[src/rtl/pulse_stretcher.sv]
// Stretches single-cycle requests on din into WIDTH-cycle high bursts on dout,
// separated by at least GAP low cycles; overlapping requests queue in a saturating counter.
module pulse_stretcher #(
  parameter int WIDTH  = 4,
  parameter int GAP    = 1,
  parameter int PEND_W = 4
) (
  input  logic              clk,
  input  logic              resetn,
  input  logic              din,
  output logic              dout,
  output logic              busy,
  output logic [PEND_W-1:0] pending,
  output logic              overflow
);

  localparam int MAX_WG = (WIDTH > GAP) ? WIDTH : GAP;
  localparam int CNT_W  = (MAX_WG > 1) ? $clog2(MAX_WG) : 1;

  localparam logic [CNT_W-1:0]  HIGH_LOAD = CNT_W'(WIDTH - 1);
  localparam logic [CNT_W-1:0]  GAP_LOAD  = CNT_W'(GAP - 1);
  localparam logic [CNT_W-1:0]  CNT_ONE   = CNT_W'(1);
  localparam logic [PEND_W-1:0] PEND_ONE  = PEND_W'(1);
  localparam logic [PEND_W-1:0] PEND_MAX  = '1;

  typedef enum logic [1:0] {
    ST_IDLE = 2'd0,
    ST_HIGH = 2'd1,
    ST_GAP  = 2'd2
  } state_t;

  state_t             state, state_next;
  logic [CNT_W-1:0]   cnt, cnt_next;
  logic [PEND_W-1:0]  pend_next;
  logic               ovf_next;
  logic               take_pend;
  logic               take_din;
  logic               queue_din;

  // Returns {dropped, next_count}. A simultaneous consume and enqueue cancel,
  // so a full counter only drops when nothing is leaving it that cycle.
  function automatic logic [PEND_W:0] pend_update(
    input logic [PEND_W-1:0] cur,
    input logic              take,
    input logic              queue
  );
    logic [PEND_W:0] res;
    res = {1'b0, cur};
    if (take && !queue) begin
      res = {1'b0, cur - PEND_ONE};
    end else if (!take && queue) begin
      if (cur == PEND_MAX) res = {1'b1, cur};
      else                 res = {1'b0, cur + PEND_ONE};
    end
    return res;
  endfunction

  always_comb begin
    state_next = state;
    cnt_next   = cnt;
    take_pend  = 1'b0;
    take_din   = 1'b0;
    case (state)
      ST_IDLE: begin
        if (din) begin
          state_next = ST_HIGH;
          cnt_next   = HIGH_LOAD;
          take_din   = 1'b1;
        end
      end
      ST_HIGH: begin
        if (cnt != '0) begin
          cnt_next = cnt - CNT_ONE;
        end else begin
          state_next = ST_GAP;
          cnt_next   = GAP_LOAD;
        end
      end
      ST_GAP: begin
        if (cnt != '0) begin
          cnt_next = cnt - CNT_ONE;
        end else if (pending != '0 || din) begin
          // Queued requests are older, so they go first; din then queues behind them.
          state_next = ST_HIGH;
          cnt_next   = HIGH_LOAD;
          take_pend  = (pending != '0);
          take_din   = (pending == '0);
        end else begin
          state_next = ST_IDLE;
        end
      end
      default: begin
        state_next = ST_IDLE;
        cnt_next   = '0;
      end
    endcase
    queue_din             = din && !take_din;
    {ovf_next, pend_next} = pend_update(pending, take_pend, queue_din);
  end

  always_ff @(posedge clk) begin
    if (!resetn) begin
      state    <= ST_IDLE;
      cnt      <= '0;
      dout     <= 1'b0;
      pending  <= '0;
      overflow <= 1'b0;
    end else begin
      state    <= state_next;
      cnt      <= cnt_next;
      dout     <= (state_next == ST_HIGH);
      pending  <= pend_next;
      overflow <= ovf_next;
    end
  end

  assign busy = (state != ST_IDLE);

endmodule

[config.mk]
export PLATFORM = asap7
export DESIGN_NAME = pulse_stretcher
export DESIGN_NICKNAME = d
export VERILOG_FILES = /design/src/rtl/pulse_stretcher.sv
export SDC_FILE = /design/constraint.sdc
export NUM_CORES = 1
export LEC_CHECK = 0
export BUFFER_PORTS_ARGS = -buffer_cell BUFx2_ASAP7_75t_R
export CAP_MARGIN = 25
export CORE_ASPECT_RATIO = 0.8
export CORE_UTILIZATION = 45
export CORNER = TC
export CTS_CLUSTER_DIAMETER = 8
export DETAILED_ROUTE_END_ITERATION = 8
export PLACE_DENSITY = 0.67
export SETUP_SLACK_MARGIN = 5.0
export SKIP_LAST_GASP = 1
export SYNTH_ARGS = -nofsm -noshare
export SYNTH_HDL_FRONTEND = slang
export SYNTH_SLANG_ARGS = --single-unit
[constraint.sdc]
# times in ps, capacitances in fF
create_clock -name clk -period 515 [get_ports clk]
set_input_delay 25.75 -clock clk [delete_from_list [all_inputs] [get_ports clk]]
set_output_delay 25.75 -clock clk [all_outputs]
set_load 1 [all_outputs]
==> impl_metrics.py <==
metrics = {
    "status": {
        "outcome": "finished, final reports clean",
    },
    "yosys": {
        "synth_seq_cells": 9,
        "postSynthNetCount": 79,
        "ys_top_cells_by_count": "12 x INVx1, 9 x DFFHQNx1, 5 x NAND2x1",
        "async_flop_share": 0,
        "synth.area.top_cells": "DFFHQNx1 28%, AO221x1 6.3%, INVx1 5.6%",
        "post_synth_and_or_nand_nor_area_fraction": 0.218,
        "synth_xor_area_frac": 0,
        "synth_cells": 76,
        "yosysMostFrequentCell": "INVx1",
        "synth_comb_area_leader": "compound AO/OA/AOI/OAI gates",
        "postSynthAreaPerCell_sq_um": 0.122,
        "ys_types": 28,
        "synth_area_sq_um": 9.30,
        "synth_compound_area_frac": 0.365,
        "synthAdderAreaFrac": 0,
        "ys.flop_type": "DFFHQNx1",
        "yosysTopAreaCell": "DFFHQNx1",
        "netlist.area_leader.share": 0.282,
        "ys_warn_count": 1,
        "yosysSeqAreaShare": 0.282,
    },
    "floorplan": {
        "die_area_sq_um": 43.0,
        "die_h_microns": 6.07,
        "ios": 10,
        "rows": 14,
        "fp.coreArea_sq_um": 19.0,
        "start_util": 0.490,
        "dieWidth_microns": 7.08,
    },
    "worst_setup_path": {
        "cp-start-kind": "flop",
        "critical_path.max_stage_delay_ps": 88,
        "slowest_stage": "DFFHQNx1",
        "critical_path_required_ps": 551,
        "endpoint_kind": "flop",
        "cp_max_fo": 12,
        "path_class": "reg -> reg",
        "cp_cell_sequence": "INVx1 > OR4x1 > OA22x2 > OA211x2",
        "arrival_ps": 268,
    },
    "power": {
        "vdd.ir_drop.worst_mv": 1.44,
        "pwr_density_cell_nw_per_um2": 6190,
        "leakage_nw": 8.35,
    },
    "placed_design": {
        "io_buffers": 9,
        "hpwl_microns": 116,
        "gp_congestion": 0.474,
        "place_inst": 108,
    },
    "sta": {
        "finalHoldViolations": 0,
        "rsz0062_at_grt": "false",
        "fin_crit_sh": 0.449,
        "relSlewSlack": 0.721,
        "setup_viol": 0,
        "fmax_mhz": 4320,
        "slew_viol_final": 0,
        "max_slew.worst_pin.slew_ps": 89.2,
        "fin_skew_ps": 1.95,
        "period_needed_ps": 231,
        "setup_tns_ps": 0,
        "holdWs_ps": 17.5,
    },
    "drt": {
        "via_count": 705,
        "drt_pass1_iterations": 4,
        "avgViaCountPerCell": 6.29,
        "drc": 0,
        "wl_m3_microns": 69,
        "drt_wl_total_microns": 154,
        "ant_nets": 0,
        "drt_iter0_markers": 15,
        "wl_m4_microns": 14,
        "m2_length_microns": 63,
        "wl_per_cell_microns": 1.38,
    },
    "clock_network": {
        "clk_latency_ps": 39,
        "cts.sinks": 9,
        "clock_tree.htree_level_count": 1,
        "clockBufferDepth": 2,
        "cts_hold_buf": 0,
        "clock-root-buffer": "BUFx2",
        "clkTransAtPathRegs_ps": 18,
        "cts_inserted_buffers": 3,
        "cts_tree": "done",
        "cts_resized": 0,
        "cts_setup_buffers": 0,
    },
    "global_routing": {
        "grt_max_degree": 13,
        "grt_pass1_vias": 677,
        "grt_pass1_wl_microns": 271,
        "grt_overflow": 0,
        "grtUsageTotal": 0.0495,
    },
    "layout": {
        "num_antenna_cells": 0,
        "area_growth_syn_to_layout_pct": 11.8,
        "fin_nets": 88,
        "layout.cells.non_filler": 112,
        "layout-drive-gt1-share": 0.345,
    },
    "flow_run": {
        "drv_cap": 0,
    },
    "hold_path": {
        "min_path_type": "in -> reg",
    },
}
==> flip-flops by register name, indices dropped and copies added, names as in the netlist <==
name,count
cnt,2
overflow,1
state,2
pending,4
==> critical path, delay by kind of cell, from the launching register on <==
kind	cells	cell delay (ps)
and+or+nand+nor	1	49
AOI/OAI and AO/OA	2	63
DFF	1	88
buffers and inverters	1	27
==> cell usage in the layout, fill, tap and decap left out, types with 2 or more instances in the layout <==
| cell type | synthesis | final |
|---|---|---|
| OA21x2 | 2 | 2 |
| AO21x2 | 2 | 2 |
| AND4x1 | 2 | 2 |
| INVx1 | 12 | 12 |
| AO221x1 | 4 | 4 |
| DFFHQNx1 | 9 | 9 |
| BUFx2 | 0 | 13 |
| NOR2x1 | 3 | 3 |
| AOI21x1 | 4 | 4 |
| AO21x1 | 4 | 4 |
| AO32x1 | 2 | 2 |
| OA22x2 | 2 | 2 |
| AND3x1 | 3 | 3 |
| AOI221x1 | 2 | 2 |
| NAND2x1 | 5 | 5 |
| AND2x2 | 4 | 4 |
| OA211x2 | 3 | 3 |
==> area by class of cell <==
type,count,area (sq um)
multi-input combinational,49,5.42
tap,28,0.816
timing repair buffer,9,0.656
inverter,13,0.583
sequential,9,2.62
fill,101,8.59
clock buffer,4,0.292
==> routing by layer <==
| layer | share of wire | global-route usage | vias up |
|---|---|---|---|
| M1 | - | - | 290 |
| M2 | 0.41 | 0.107 | 369 |
| M3 | 0.45 | 0.0882 | 37 |
| M4 | 0.091 | 0.0283 | 9 |
| M5 | 0.045 | 0.0198 | 0 |
| M6 | 0 | 0 | 0 |
| M7 | 0 | 0 | - |
==> power breakdown <==
group	switching, mW	internal, mW
sequential	0.00489	0.0243
combinational	0.00967	0.0103
clock	0.00737	0.00785
total	0.0219	0.0424
==> worst paths after layout <==
| path | from | to | slack (ps) | depth (start not counted) |
|---|---|---|---|---|
| max | state[0] | cnt[1] | 284 | 4 |
| min | resetn | overflow | 17 | 2 |
| max reg2reg | state[0] | cnt[1] | 284 | 4 |
| min reg2reg | pending[3] | pending[3] | 67 | 1 |
==> metrics by stage <==
stage	utilization	area, sq um	power [mW]	setup WS (ps)
final	0.548	10.4	0.0644	284
after global routing	0.548	10.4	0.0669	278
after CTS	0.548	10.4	0.0646	285
after detailed placement	0.532	10.1	0.0497	285
after global placement	0.532	10.1	0.0497	287
after floorplan	-	9.30	0.0486	311
==> logic make-up after synthesis <==
family | count (synthesis)
flops | 9
buf+inv | 18
simple gates | 22
compound gates | 27
No activity file was read; power rests on OpenSTA's default activity.
